==> config.mk <==
export PLATFORM = ihp-sg13g2
export DESIGN_NAME = mux_arb_n
export DESIGN_NICKNAME = d
export VERILOG_FILES = /design/src/rtl/mux_pkg.sv /design/src/rtl/mux_arb_n_rr_arb.sv /design/src/rtl/mux_arb_n.sv
export SDC_FILE = /design/constraint.sdc
export NUM_CORES = 1
export LEC_CHECK = 0
export ABC_AREA = 0
export BUFFER_PORTS_ARGS = -buffer_cell sg13g2_buf_2
export CAP_MARGIN = 30
export CORE_MARGIN = 24
export CORE_UTILIZATION = 40
export CTS_BUF_LIST = sg13g2_buf_8 sg13g2_buf_16
export DETAILED_ROUTE_END_ITERATION = 10
export GPL_ROUTABILITY_DRIVEN = 0
export PLACE_DENSITY = 0.72
export REMOVE_ABC_BUFFERS = 1
export SLEW_MARGIN = 20
export SYNTH_ARGS = -nofsm -noshare
export SYNTH_HDL_FRONTEND = slang
export SYNTH_SLANG_ARGS = --single-unit
==> constraint.sdc <==
create_clock -name clk -period 6.05 [get_ports clk]
set_clock_uncertainty 0.15 [all_clocks]
set_input_delay 0.9075 -clock clk [delete_from_list [all_inputs] [get_ports clk]]
set_output_delay 0.9075 -clock clk [all_outputs]
set_load 0.01 [all_outputs]
==> src/rtl/mux_pkg.sv <==
// Shared definitions for the mux_arb_n router output stage: flit type codes,
// FSM state encoding and the popcount helper used by the optional toggle counter.
package mux_pkg;

  localparam logic [1:0] TYPE_NONE = 2'b00;
  localparam logic [1:0] TYPE_HEAD = 2'b01;
  localparam logic [1:0] TYPE_DATA = 2'b10;
  localparam logic [1:0] TYPE_TAIL = 2'b11;

  // The type field occupies the top TYPE_W bits of a flit: [FLITW-1 -: TYPE_W].
  localparam int TYPE_W = 2;

  typedef enum logic {
    IDLE   = 1'b0,
    LOCKED = 1'b1
  } state_t;

  localparam int POPCNT_MAXW = 256;

  function automatic logic [31:0] popcount(input logic [POPCNT_MAXW-1:0] v);
    logic [31:0] cnt;
    cnt = '0;
    for (int i = 0; i < POPCNT_MAXW; i++) begin
      cnt = cnt + 32'(v[i]);
    end
    return cnt;
  endfunction

endpackage

==> src/rtl/mux_arb_n_rr_arb.sv <==
// Combinational round-robin arbiter: grants the first requester at or after
// i_ptr, searching upward and wrapping from NPORT-1 back to 0.
module rr_arb_n
  import mux_pkg::*;
#(
  parameter int NPORT = 5,
  parameter int RRW   = 3
) (
  input  logic [NPORT-1:0] i_req,
  input  logic [RRW-1:0]   i_ptr,
  output logic [NPORT-1:0] o_grant,
  output logic [RRW-1:0]   o_idx,
  output logic             o_valid
);

  // First hit wins; o_valid doubles as the "already granted" flag.
  always_comb begin
    o_grant = '0;
    o_idx   = '0;
    o_valid = 1'b0;
    for (int k = 0; k < NPORT; k++) begin
      int p;
      p = (int'(i_ptr) + k) % NPORT;
      if (!o_valid && i_req[p]) begin
        o_grant[p] = 1'b1;
        o_idx      = RRW'(p);
        o_valid    = 1'b1;
      end
    end
  end

endmodule

==> src/rtl/mux_arb_n.sv <==
// N:1 router output mux with packet-aware round-robin arbitration and a
// registered valid/ready output. Optional toggle counter: MUX_TOGGLE_CNT_EN.
module mux_arb_n
  import mux_pkg::*;
#(
  parameter int NPORT = 5,
  parameter int FLITW = 66,
  parameter int VCHW  = 2,
  parameter int RRW   = 3
) (
  input  logic                   clk,
  input  logic                   rst,
  input  logic [NPORT*FLITW-1:0] idata,
  input  logic [NPORT-1:0]       ivalid,
  input  logic [NPORT*VCHW-1:0]  ivch,
  output logic [NPORT-1:0]       iready,
  output logic [FLITW-1:0]       odata,
  output logic                   ovalid,
  output logic [VCHW-1:0]        ovch,
  input  logic                   oready,
  output logic                   oerr
`ifdef MUX_TOGGLE_CNT_EN
  ,
  output logic [31:0]            toggle_cnt
`endif
);

  state_t           r_state;
  logic [RRW-1:0]   r_owner;
  logic [RRW-1:0]   r_rrPtr;
  logic [FLITW-1:0] r_odata;
  logic [VCHW-1:0]  r_ovch;
  logic             r_ovalid;
  logic             r_oerr;

  logic             w_canLoad;
  logic [NPORT-1:0] w_grant;
  logic [RRW-1:0]   w_arbIdx;
  logic             w_arbValid;
  logic [RRW-1:0]   w_selIdx;
  logic [FLITW-1:0] w_selData;
  logic [VCHW-1:0]  w_selVch;
  logic [1:0]       w_selType;
  logic [NPORT-1:0] w_iready;
  logic             w_take;
  logic             w_load;

  rr_arb_n #(
    .NPORT(NPORT),
    .RRW  (RRW)
  ) u_arb (
    .i_req  (ivalid),
    .i_ptr  (r_rrPtr),
    .o_grant(w_grant),
    .o_idx  (w_arbIdx),
    .o_valid(w_arbValid)
  );

  assign w_canLoad = ~r_ovalid | oready;
  assign w_selIdx  = (r_state == IDLE) ? w_arbIdx : r_owner;
  assign w_selData = idata[w_selIdx*FLITW +: FLITW];
  assign w_selVch  = ivch[w_selIdx*VCHW +: VCHW];
  assign w_selType = w_selData[FLITW-1 -: TYPE_W];

  // Take = flit consumed from an input; load = flit written into the output register.
  always_comb begin
    w_iready = '0;
    w_take   = 1'b0;
    w_load   = 1'b0;
    if (!rst && w_canLoad) begin
      if (r_state == IDLE) begin
        if (w_arbValid) begin
          w_iready = w_grant;
          w_take   = 1'b1;
          w_load   = (w_selType == TYPE_HEAD);
        end
      end else if (ivalid[r_owner]) begin
        w_iready[r_owner] = 1'b1;
        w_take            = 1'b1;
        w_load            = 1'b1;
      end
    end
  end

  always_ff @(posedge clk or posedge rst) begin
    if (rst) begin
      r_odata  <= '0;
      r_ovch   <= '0;
      r_ovalid <= 1'b0;
    end else if (w_load) begin
      r_odata  <= w_selData;
      r_ovch   <= w_selVch;
      r_ovalid <= 1'b1;
    end else if (oready) begin
      r_ovalid <= 1'b0;
    end
  end

  // Packet lock: the round-robin pointer only advances when a packet completes.
  always_ff @(posedge clk or posedge rst) begin
    if (rst) begin
      r_state <= IDLE;
      r_owner <= '0;
      r_rrPtr <= '0;
      r_oerr  <= 1'b0;
    end else if (w_take) begin
      case (r_state)
        IDLE: begin
          if (w_selType == TYPE_HEAD) begin
            r_state <= LOCKED;
            r_owner <= w_arbIdx;
          end else begin
            r_oerr <= 1'b1;
          end
        end
        LOCKED: begin
          if (w_selType == TYPE_TAIL) begin
            r_state <= IDLE;
            r_rrPtr <= (r_owner == RRW'(NPORT-1)) ? '0 : r_owner + 1'b1;
          end else if (w_selType != TYPE_DATA) begin
            r_oerr <= 1'b1;
          end
        end
        default: r_state <= IDLE;
      endcase
    end
  end

`ifdef MUX_TOGGLE_CNT_EN
  logic [31:0] r_toggleCnt;
  logic [32:0] w_toggleSum;

  assign w_toggleSum = {1'b0, r_toggleCnt} +
                       {1'b0, popcount(POPCNT_MAXW'(w_selData ^ r_odata))};

  always_ff @(posedge clk or posedge rst) begin
    if (rst) begin
      r_toggleCnt <= '0;
    end else if (w_load) begin
      r_toggleCnt <= w_toggleSum[32] ? '1 : w_toggleSum[31:0];
    end
  end

  assign toggle_cnt = r_toggleCnt;
`endif

  assign iready = w_iready;
  assign odata  = r_odata;
  assign ovalid = r_ovalid;
  assign ovch   = r_ovch;
  assign oerr   = r_oerr;

endmodule

Word level (Yosys, flattened, before mapping)
Cells that the tools add are included.
{ "classes": {"addsub": 5, "multipliers": 1, "div": 5, "order_cmp": 12, "eq_ne": 7, "shift": 2, "n_mux": 66, "n_bitwise": 7, "reduce_logical": 20} }
{ "ops": {"columns": ["cell", "count"], "rows": [
  ["$shiftx A330 B11 Y66", 1],
  ["$ge A32 B1 Y1 const B", 5],
  ["$lt A32 B5 Y1 const B", 5],
  ["$mod A32 B4 Y32 const B", 4],
  ["$mux W5", 9],
  ["$mux W1", 36],
  ["$mod A4 B4 Y32 const B", 1],
  ["$mux W3", 7],
  ["$or A5 B5 Y5", 4],
  ["$bmux W1 S3", 6],
  ["$demux W1 S3", 6],
  ["$logic_and A1 B1 Y1", 11],
  ["$shiftx A10 B5 Y2", 1],
  ["$mul A3 B6 Y9 const B", 1],
  ["$add A3 B2 Y4 const B", 2],
  ["$ne A2 B2 Y1 const B", 3],
  ["$reduce_and A3 Y1", 2],
  ["$logic_not A1 Y1", 5],
  ["$add A3 B1 Y4 const B", 1],
  ["$add A3 B3 Y4 const B", 1],
  ["$lt A3 B4 Y1 const B", 1],
  ["$pmux W1 S2", 2],
  ["$reduce_and A4 Y1", 1],
  ["$add A3 B1 Y3 const B", 1],
  ["8 further kinds", 9]
]} }
{ "totals": {"register_bits": 77, "out_inout_bits": 75, "word_cells": 132} }

Longest topological paths before layout
Gate-level depths: netlist (run 1).
{ "logic_depth": {"ltp_word": 25, "depth_mapped": 19, "ltp_nobuf": 11} }

Hierarchy
From an unflattened synthesis (run 1), not the netlist that was laid out.
{ "hier_totals": {"hier_cells": 751, "hier_area_um2": 11485.6} }
{ "modules_own_cells": {"columns": ["mod", "instances", "cells_per_inst", "area_each_um2"], "rows": [
  ["mux_arb_n", 1, 582, 9756.9],
  ["rr_arb_n", 1, 169, 1728.7]
]} }

Worst setup path after synthesis (run 1)
No wires, ideal clock.
{ "synth_path": {"kind": "input to output", "start": "input port ivalid[3]", "end": "output port iready[1]", "t_arrival_ns": 2.148, "t_required_ns": 4.992, "setup_slack_ns": 2.844, "path_stages": 12, "cell_sequence": "buf_4 -> nand2_1 -> a21o_1 -> a221oi_1 -> or2_1 -> buf_2 -> nand2b_1 -> a21oi_1 -> mux2_1 -> a221oi_1 -> a21o_1 -> o21ai_1"} }
{ "synth_via": {"elab_chain_len": 19, "elab_cells_between_ends": 43, "cone_classes": "mux (31); bitwise (4); reduce/logical (8)"} }
{ "synth_rtl": {"columns": ["element", "line_no", "text"], "rows": [
  ["from (decl)", "mux_arb_n.sv:14", "input logic [NPORT-1:0] ivalid,"],
  ["$bmux W1 S3", "mux_arb_n_rr_arb.sv:24", "if (!o_valid && i_req[p]) begin"],
  ["$mux W1 (not written as such) (2 in series)", "mux_arb_n_rr_arb.sv:24", null],
  ["$mux W1", "mux_arb_n_rr_arb.sv:24", null],
  ["$logic_not A1 Y1", "mux_arb_n_rr_arb.sv:24", null],
  ["$logic_and A1 B1 Y1", "mux_arb_n_rr_arb.sv:24", null],
  ["$mux W1", "mux_arb_n_rr_arb.sv:24", null],
  ["$logic_not A1 Y1", "mux_arb_n_rr_arb.sv:24", null],
  ["$logic_and A1 B1 Y1", "mux_arb_n_rr_arb.sv:24", null],
  ["[2 not listed]", null, null],
  ["$logic_and A1 B1 Y1", "mux_arb_n_rr_arb.sv:24", null],
  ["$mux W1", "mux_arb_n_rr_arb.sv:24", null],
  ["$logic_not A1 Y1", "mux_arb_n_rr_arb.sv:24", null],
  ["$logic_and A1 B1 Y1", "mux_arb_n_rr_arb.sv:24", null],
  ["$mux W5 / $mux W1 (equally long branches)", "mux_arb_n_rr_arb.sv:24", null],
  ["$mux W5", "mux_arb_n.sv:72", "if (w_arbValid) begin"],
  ["$mux W5 (*)", "mux_arb_n.sv:71", "if (r_state == IDLE) begin"],
  ["$mux W5 (*)", "mux_arb_n.sv:70", "if (!rst && w_canLoad) begin"],
  ["to (decl)", "mux_arb_n.sv:16", "output logic [NPORT-1:0] iready,"]
]} }
Every way passes the cells marked *; elsewhere a longest branch is shown, timed or not. The select of a mux whose other input is x is not followed.

Worst setup path in the final report (run 1)
{ "layout_path": {"start": "register r_rrPtr[2]", "end": "register r_odata[8], in the netlist odata[8]"} }
{ "layout_via": {"elab_chain_len": 24, "elab_cells_between_ends": 49, "cone_classes": "add/sub (4); mul (1); div (5); eq/ne (1); shift (1); mux (29); reduce/logical (8)"} }
{ "layout_rtl": {"columns": ["element", "line_no", "text"], "rows": [
  ["from (decl)", "mux_arb_n.sv:30", "logic [RRW-1:0] r_rrPtr;"],
  ["from (signal assigned)", "mux_arb_n.sv:119", "r_rrPtr <= (r_owner == RRW'(NPORT-1)) ? '0 : r_owner + 1'b1;"],
  ["parallel branches: the longest is 24 deep, another holds $mod A32 B4 Y32", null, null],
  ["to (signal assigned)", "mux_arb_n.sv:91", "r_odata <= w_selData;"],
  ["to (decl)", "mux_arb_n.sv:31", "logic [FLITW-1:0] r_odata;"]
]} }
Parallel ways; which one is timed is not known. The select of a mux whose other input is x is not followed.
A chain may end at the register's enable or synchronous reset.

==> impl_results.html, run 1 <==
<table>
<tr><th>Metric</th><th>Value</th></tr>
<tr><th colspan="2">Worst setup path</th></tr>
<tr><td>Library cell contributing the largest single delay on the critical path</td><td>sg13g2_buf_1</td></tr>
<tr><td>RR Endpoint</td><td>odata[8]</td></tr>
<tr><td>Max FO, Critical Path</td><td>8</td></tr>
<tr><td>Category of cells accounting for the largest share of critical-path delay</td><td>buffers and inverters</td></tr>
<tr><td>Worst reg-to-reg path cell count</td><td>18</td></tr>
<tr><td>Register-to-register setup slack</td><td>~1.7 ns</td></tr>
<tr><td>Critical R2R Launch</td><td>r_rrPtr[2]</td></tr>
<tr><td>Type of the worst setup path</td><td>register to register</td></tr>
<tr><td>Delay of the slowest cell on the worst path</td><td>roughly 0.41 ns</td></tr>
<tr><td>Critical path data arrival time</td><td>around 4.4 ns</td></tr>
<tr><td>Chain of cells forming the critical path</td><td>buf_1, buf_1, buf_1, nor2b_1, mux4_1, o21ai_1, and2_1, a221oi_1, o21ai_1, o21ai_1, buf_1, buf_1, buf_1, buf_1, mux4_1, a22oi_1, inv_1, mux2_1</td></tr>
<tr><td>Worst Path Buf+Inv</td><td>8</td></tr>
<tr><td>Required @ worst endpoint</td><td>between 6 and 7 ns</td></tr>
<tr><td>CP Launch Type</td><td>register</td></tr>
<tr><td>Instance count on the critical path</td><td>18</td></tr>
<tr><td>Library cell appearing most often on the critical path</td><td>sg13g2_buf_1</td></tr>
<tr><td>Setup crit end kind</td><td>register</td></tr>
<tr><th colspan="2">Clock network</th></tr>
<tr><td>Later-pin clock latency in the skew report</td><td>0.29 ns</td></tr>
<tr><td>Clock Path Buffers</td><td>2</td></tr>
<tr><td>Number of resized instances in the post-cts repair step</td><td>0</td></tr>
<tr><td>Clock-pin slew on the worst setup and hold paths</td><td>~0.03 ns</td></tr>
<tr><td>Root cell of the clock tree</td><td>sg13g2_buf_8</td></tr>
<tr><td>TritonCTS clock tree</td><td>done</td></tr>
<tr><td>Post-CTS Repair Setup Buffers</td><td>0</td></tr>
<tr><td>Hold buffer count at CTS</td><td>0</td></tr>
<tr><td>Clock buffer count from CTS</td><td>17</td></tr>
<tr><td>CTS H-tree lvls</td><td>4</td></tr>
<tr><td>Total clock sinks</td><td>a little under 80</td></tr>
<tr><th colspan="2">STA</th></tr>
<tr><td>Final clock period utilization by the worst path</td><td>0.726</td></tr>
<tr><td>Max-fanout violation count</td><td>1</td></tr>
<tr><td>Final slew viol count</td><td>0</td></tr>
<tr><td>Final hold viol count</td><td>0</td></tr>
<tr><td>Period minus WS final</td><td>between 4 and 5 ns</td></tr>
<tr><td>RSZ-0062 raised after global routing</td><td>false</td></tr>
<tr><td>Achievable Freq</td><td>around 0.23 GHz</td></tr>
<tr><td>Slew of the pin with the lowest slew margin</td><td>approximately 0.41 ns</td></tr>
<tr><td>Setup WS post-layout</td><td>between 1.5 and 2 ns</td></tr>
<tr><td>Worst slew margin relative to its limit</td><td>0.835</td></tr>
<tr><td>Number of setup violations in the final report</td><td>0</td></tr>
<tr><th colspan="2">Synth</th></tr>
<tr><td>Post-Syn Instances</td><td>between 600 and 700</td></tr>
<tr><td>Multiplexer share of the synthesized area</td><td>0.355</td></tr>
<tr><td>Commonest register cell after synthesis</td><td>sg13g2_dfrbpq_1</td></tr>
<tr><td>Post-synthesis sequential area ratio</td><td>0.322</td></tr>
<tr><td>Syn_area_per_cell</td><td>approximately 19 sq um</td></tr>
<tr><td>Seq cells post-synth</td><td>a little under 80</td></tr>
<tr><td>Dominant combinational cell family by area after synthesis</td><td>multiplexers</td></tr>
<tr><td>Mapped Area</td><td>approximately 12000 sq um</td></tr>
<tr><td>Share of the synthesized netlist area taken by xor and xnor gates</td><td>0.00248</td></tr>
<tr><td>Post-synthesis simple-gate area fraction</td><td>0.0815</td></tr>
<tr><td>Share of the synthesized area in compound gates (AO/OA/AOI/OAI)</td><td>0.130</td></tr>
<tr><td>Synth unique cells</td><td>33</td></tr>
<tr><td>Synthesis Warnings</td><td>1</td></tr>
<tr><th colspan="2">Layout</th></tr>
<tr><td>Post-Layout Cell Count</td><td>1089</td></tr>
<tr><td>Commonest non-fill, non-tap cells in the layout</td><td>sg13g2_buf_2, sg13g2_inv_1, sg13g2_buf_1</td></tr>
<tr><td>NumNets Final</td><td>roughly 1400</td></tr>
<tr><td>Antenna diode count</td><td>0</td></tr>
<tr><td>Fraction of final layout cells sized beyond drive strength 1</td><td>0.408</td></tr>
<tr><td>Final core occ</td><td>0.566</td></tr>
<tr><td>Growth of design area from synthesis to finish</td><td>37.2%</td></tr>
<tr><td>Leading cell type in the layout, fill and taps excluded</td><td>sg13g2_buf_2</td></tr>
<tr><th colspan="2">Route</th></tr>
<tr><td>Post-route antenna net violation count</td><td>0</td></tr>
<tr><td>Vias per inst</td><td>a little over 6</td></tr>
<tr><td>Routed wire length per instance</td><td>36.7 um</td></tr>
<tr><td>Total number of vias</td><td>between 6000 and 7000</td></tr>
<tr><td>Number of optimization iterations in the first detailed-route pass</td><td>4</td></tr>
<tr><td>Number of violations reported at the end of detailed-routing iteration 0</td><td>just under 400</td></tr>
<tr><td>Total Routed Length</td><td>40.0 mm</td></tr>
<tr><td>Count of unresolved DRC violations after routing</td><td>0</td></tr>
<tr><th colspan="2">Place</th></tr>
<tr><td>HPWL Detailed</td><td>35.2 mm</td></tr>
<tr><td>Number of input and output port buffers inserted</td><td>about 420</td></tr>
<tr><td>Number of cells in the design after placement</td><td>~1100</td></tr>
<tr><td>Pre-CTS setup slack</td><td>around 1.4 ns</td></tr>
<tr><th colspan="2">Global route</th></tr>
<tr><td>Vias in the first global route</td><td>7187</td></tr>
<tr><td>Number of antenna violations at the first check in global routing</td><td>0</td></tr>
<tr><td>Aggregate global routing overflow</td><td>0</td></tr>
<tr><td>First-pass GRT wire length</td><td>between 50 and 60 mm</td></tr>
<tr><td>Pin count of the biggest net entering global routing</td><td>17</td></tr>
<tr><td>Total GRT Usage</td><td>0.106</td></tr>
<tr><th colspan="2">Worst hold path</th></tr>
<tr><td>Endpoint of the worst hold path</td><td>oerr</td></tr>
<tr><td>Tightest Hold Check Type</td><td>register to register</td></tr>
<tr><td>Worst min-delay path startpoint</td><td>oerr</td></tr>
<tr><td>Hold path cells</td><td>1</td></tr>
<tr><th colspan="2">Floorplan</th></tr>
<tr><td>Die W</td><td>219 um</td></tr>
<tr><td>Die boundary height</td><td>219 um</td></tr>
<tr><td>Die outline area</td><td>between 40000 and 50000 sq um</td></tr>
<tr><td>Starting density of the core</td><td>0.412</td></tr>
<tr><td>Number of well taps</td><td>0</td></tr>
<tr><td>Top Ports</td><td>423</td></tr>
<tr><td>Standard-cell row count</td><td>between 40 and 50</td></tr>
<tr><td>Core region area</td><td>about 28000 sq um</td></tr>
<tr><th colspan="2">Flow run</th></tr>
<tr><td>Max cap viols</td><td>0</td></tr>
<tr><th colspan="2">Status</th></tr>
<tr><td>Run status</td><td>finished with violations</td></tr>
<tr><td>Failing checks</td><td>max-fanout violations</td></tr>
</table>
## routing by layer
layer	routed length [um]	vias to the layer above	global-route usage
Metal4	897	2	0.000732
Metal1	-	3385	-
Metal3	19500	173	0.184
Metal2	19500	3134	0.244
Metal5	1	-	0
## how the worst max path moves through the flow
stage | from | slack (ns) | end
2_1_floorplan | ivalid[0] | -2.88 | odata[0]
3_3_place_gp | ivalid[3] | 1.55 | odata[8]
3_5_place_dp | ivalid[3] | 1.41 | odata[8]
4_1_cts | r_rrPtr[2] | 1.71 | odata[8]
5_1_grt | r_rrPtr[2] | 1.42 | odata[8]
6_report | r_rrPtr[2] | 1.66 | odata[8]
## cell type report
type	count	area (sq um)
Timing Repair Buffer	505	4430
Multi-Input combinational cell	405	6660
Sequential cell	77	3770
Clock inverter	3	16.3
Fill cell	1532	12300
Inverter	82	450
Clock buffer	17	749
## flip-flops by register name, indices dropped and copies added (netlist names)
| signal | count |
|---|---|
| odata | 66 |
| r_owner | 3 |
| r_rrPtr | 3 |
| ovch | 2 |
| oerr | 1 |
| ovalid | 1 |
| r_state | 1 |
## cell usage after synthesis (all sizes together) (6+ instances only)
| cell type | number | area (sq um) |
|---|---|---|
| nand2 | 19 | 138 |
| inv | 82 | 450 |
| nor2b | 9 | 81.6 |
| a21oi | 24 | 218 |
| nand3b | 6 | 76.2 |
| nor2 | 27 | 200 |
| nand2b | 8 | 78.0 |
| mux4 | 71 | 2710 |
| buf | 68 | 836 |
| and2 | 7 | 63.5 |
| a21o | 11 | 142 |
| nand3 | 11 | 99.8 |
| a221oi | 7 | 102 |
| or2 | 7 | 63.5 |
| mux2 | 80 | 1450 |
| o21ai | 28 | 254 |
| a22oi | 74 | 803 |
| dfrbpq | 77 | 3770 |
## through the flow
step	hold slack, ns	TNS [ns]	instance area (sq um)
finish	0.132	0	16100
global route	0.146	0	16100
CTS	0.137	0	16100
detailed placement	0.129	0	15300
global placement	0.128	0	15300
floorplan	0.141	-214.91	10900
## kinds of logic (layout without fill, tap and decap cells)
logic type      Yosys count  count (layout)
mux                     151             151
buf+inv                 150             607
compound gates          144             144
simple gates            108             108
flops                    77              77
xor+xnor                  2               2
## worst reg2reg max path: stages, from the launching register on
cell,delay (ns)
sg13g2_dfrbpq_1,0.29
sg13g2_buf_1,0.21
sg13g2_buf_1,0.17
sg13g2_buf_1,0.15
sg13g2_nor2b_1,0.15
sg13g2_mux4_1,0.25
sg13g2_o21ai_1,0.12
sg13g2_and2_1,0.13
sg13g2_a221oi_1,0.15
sg13g2_o21ai_1,0.07
sg13g2_o21ai_1,0.33
sg13g2_buf_1,0.41
sg13g2_buf_1,0.33
sg13g2_buf_1,0.36
sg13g2_buf_1,0.41
sg13g2_mux4_1,0.32
sg13g2_a22oi_1,0.11
sg13g2_inv_1,0.06
sg13g2_mux2_1,0.11
Power of run 1 is not shown: default switching activity piles up to over one toggle a cycle in this logic, so the estimate is an artifact.
==> inputs of run 2 (changes only) <==
- clock period: 6.05 -> 4.1 ns (I/O delays scaled with it)
==> impl_results.html, run 2 (same netlist as run 1, synthesis figures left out) <==
<table>
<tr><th>Metric</th><th>Value</th></tr>
<tr><th colspan="2">Route</th></tr>
<tr><td>Routed wire length per instance</td><td>36.7 um (about the same)</td></tr>
<tr><td>Number of violations reported at the end of detailed-routing iteration 0</td><td>404 (was 394)</td></tr>
<tr><td>Vias per inst</td><td>6.07 (was 6.15)</td></tr>
<tr><td>Number of optimization iterations in the first detailed-route pass</td><td>4 (unchanged)</td></tr>
<tr><td>Post-route antenna net violation count</td><td>0 (unchanged)</td></tr>
<tr><td>Total Routed Length</td><td>40.2 mm (was 40.0 mm)</td></tr>
<tr><td>Count of unresolved DRC violations after routing</td><td>0 (unchanged)</td></tr>
<tr><td>Total number of vias</td><td>6632 (was 6694)</td></tr>
<tr><th colspan="2">STA</th></tr>
<tr><td>Setup WS post-layout</td><td>0.507 ns (was 1.66 ns)</td></tr>
<tr><td>Final slew viol count</td><td>0 (unchanged)</td></tr>
<tr><td>Final clock period utilization by the worst path</td><td>0.876 (was 0.726)</td></tr>
<tr><td>Final setup TNS</td><td>0 ns (unchanged)</td></tr>
<tr><td>Final hold viol count</td><td>0 (unchanged)</td></tr>
<tr><td>Period minus WS final</td><td>3.59 ns (was 4.39 ns)</td></tr>
<tr><td>Number of setup violations in the final report</td><td>0 (unchanged)</td></tr>
<tr><td>RSZ-0062 raised after global routing</td><td>false (unchanged)</td></tr>
<tr><td>Worst slew margin relative to its limit</td><td>0.805 (was 0.835)</td></tr>
<tr><td>Max-fanout violation count</td><td>1 (unchanged)</td></tr>
<tr><td>Achievable Freq</td><td>0.278 GHz (was 0.228 GHz)</td></tr>
<tr><td>Slew of the pin with the lowest slew margin</td><td>0.490 ns (was 0.413 ns)</td></tr>
<tr><th colspan="2">Worst setup path</th></tr>
<tr><td>Critical R2R Launch</td><td>r_rrPtr[2] (unchanged)</td></tr>
<tr><td>CP Launch Type</td><td>register (unchanged)</td></tr>
<tr><td>Required @ worst endpoint</td><td>4.13 ns (was 6.08 ns)</td></tr>
<tr><td>Max FO, Critical Path</td><td>8 (unchanged)</td></tr>
<tr><td>Startpoint of the most critical setup path</td><td>r_rrPtr[2] (unchanged)</td></tr>
<tr><td>Critical path data arrival time</td><td>3.62 ns (was 4.42 ns)</td></tr>
<tr><td>Setup crit end kind</td><td>register (unchanged)</td></tr>
<tr><td>Type of the worst setup path</td><td>register to register (unchanged)</td></tr>
<tr><th colspan="2">Layout</th></tr>
<tr><td>Fraction of final layout cells sized beyond drive strength 1</td><td>0.412 (was 0.408)</td></tr>
<tr><td>NumNets Final</td><td>1440 (was 1436)</td></tr>
<tr><td>Commonest non-fill, non-tap cells in the layout</td><td>sg13g2_buf_2, sg13g2_inv_1, sg13g2_buf_1 (unchanged)</td></tr>
<tr><td>Leading cell type in the layout, fill and taps excluded</td><td>sg13g2_buf_2 (unchanged)</td></tr>
<tr><td>Flip-flop count of the largest register, all copies and words added</td><td>66 (unchanged)</td></tr>
<tr><td>Growth of design area from synthesis to finish</td><td>37.7% (was 37.2%)</td></tr>
<tr><td>Antenna diode count</td><td>0 (unchanged)</td></tr>
<tr><td>Cell area after layout</td><td>16100 sq um (about the same)</td></tr>
<tr><th colspan="2">Clock network</th></tr>
<tr><td>Later-pin clock latency in the skew report</td><td>0.29 ns (about the same)</td></tr>
<tr><td>CTS H-tree lvls</td><td>4 (unchanged)</td></tr>
<tr><td>Clock Path Buffers</td><td>2 (unchanged)</td></tr>
<tr><td>Clock-pin slew on the worst setup and hold paths</td><td>0.03 ns (about the same)</td></tr>
<tr><td>Root cell of the clock tree</td><td>sg13g2_buf_8 (unchanged)</td></tr>
<tr><td>Hold buffer count at CTS</td><td>0 (unchanged)</td></tr>
<tr><td>Total clock sinks</td><td>77 (unchanged)</td></tr>
<tr><td>Post-CTS Repair Setup Buffers</td><td>0 (unchanged)</td></tr>
<tr><td>TritonCTS clock tree</td><td>done (unchanged)</td></tr>
<tr><td>Number of resized instances in the post-cts repair step</td><td>0 (unchanged)</td></tr>
<tr><td>Clock buffer count from CTS</td><td>17 (unchanged)</td></tr>
<tr><th colspan="2">Global route</th></tr>
<tr><td>First-pass GRT wire length</td><td>56.1 mm (about the same)</td></tr>
<tr><td>Total GRT Usage</td><td>0.106 (about the same)</td></tr>
<tr><td>Vias in the first global route</td><td>7130 (was 7187)</td></tr>
<tr><td>Pin count of the biggest net entering global routing</td><td>17 (unchanged)</td></tr>
<tr><td>Aggregate global routing overflow</td><td>0 (unchanged)</td></tr>
<tr><td>Number of antenna violations at the first check in global routing</td><td>0 (unchanged)</td></tr>
<tr><th colspan="2">Status</th></tr>
<tr><td>Failing checks</td><td>max-fanout violations (unchanged)</td></tr>
<tr><td>Run status</td><td>finished with violations (unchanged)</td></tr>
<tr><th colspan="2">Floorplan</th></tr>
<tr><td>Core region area</td><td>28400 sq um (unchanged)</td></tr>
<tr><td>Die W</td><td>219 um (unchanged)</td></tr>
<tr><td>Standard-cell row count</td><td>44 (unchanged)</td></tr>
<tr><td>Die boundary height</td><td>219 um (unchanged)</td></tr>
<tr><td>Number of well taps</td><td>0 (unchanged)</td></tr>
<tr><td>Top Ports</td><td>423 (unchanged)</td></tr>
<tr><td>Starting density of the core</td><td>0.412 (unchanged)</td></tr>
<tr><td>Die outline area</td><td>48000 sq um (unchanged)</td></tr>
<tr><th colspan="2">Worst hold path</th></tr>
<tr><td>Tightest Hold Check Type</td><td>register to register (unchanged)</td></tr>
<tr><td>Worst min-delay path startpoint</td><td>oerr (unchanged)</td></tr>
<tr><th colspan="2">Place</th></tr>
<tr><td>Pre-CTS setup slack</td><td>0.389 ns (was 1.41 ns)</td></tr>
<tr><td>HPWL Detailed</td><td>35.1 mm (was 35.2 mm)</td></tr>
<tr><td>Standard cell area after detailed placement</td><td>15400 sq um (was 15300 sq um)</td></tr>
<tr><td>Number of input and output port buffers inserted</td><td>422 (unchanged)</td></tr>
<tr><th colspan="2">Flow run</th></tr>
<tr><td>Max cap viols</td><td>0 (unchanged)</td></tr>
</table>
[run 2: critical path, stage by stage (launching register included)]
cell             delay [ns]
sg13g2_dfrbpq_1        0.24
sg13g2_buf_1           0.18
sg13g2_buf_1           0.18
sg13g2_nand2_1         0.17
sg13g2_a22oi_1         0.12
sg13g2_or2_1           0.16
sg13g2_a221oi_1        0.17
sg13g2_a21oi_1         0.13
sg13g2_o21ai_1         0.09
sg13g2_o21ai_1         0.41
sg13g2_buf_2           0.30
sg13g2_buf_1           0.25
sg13g2_buf_1           0.33
sg13g2_mux4_1          0.32
sg13g2_a22oi_1         0.10
sg13g2_inv_1           0.05
sg13g2_mux2_1          0.11
[run 2: final cells by class]
cell class	count	area, sq um
Clock inverter	3	16.3
Inverter	82	450
Sequential cell	77	3770
Fill cell	1578	12300
Timing Repair Buffer	509	4490
Multi-Input combinational cell	405	6660
Clock buffer	17	749
[run 2: worst paths after layout]
| check | end | slack [ns] | depth (start not counted) |
|---|---|---|---|
| min in group asynchronous | odata[3] | 0.55 | 2 |
| setup / recovery | odata[54] | 0.51 | 16 |
| max in group asynchronous | odata[36] | 2.49 | 5 |
| setup reg to reg | odata[54] | 0.51 | 16 |
| hold / removal | oerr | 0.13 | 1 |
| hold reg to reg | oerr | 0.13 | 1 |
[run 2: routing by layer]
layer	wire length, um	global-route usage	vias up
Metal1	-	-	3385
Metal2	19400	0.242	3084
Metal3	19600	0.183	163
Metal4	1200	0.00393	0
Metal5	0	0	-
[run 2: metrics by stage]
stage,cells,hold WS (ns),util
floorplan,564,0.141,-
global placement,1073,0.129,0.541
detailed placement,1073,0.133,0.541
CTS,1093,0.140,0.568
global route,1093,0.148,0.568
finish,1093,0.133,0.568
Power of run 2 is left out for the same reason.
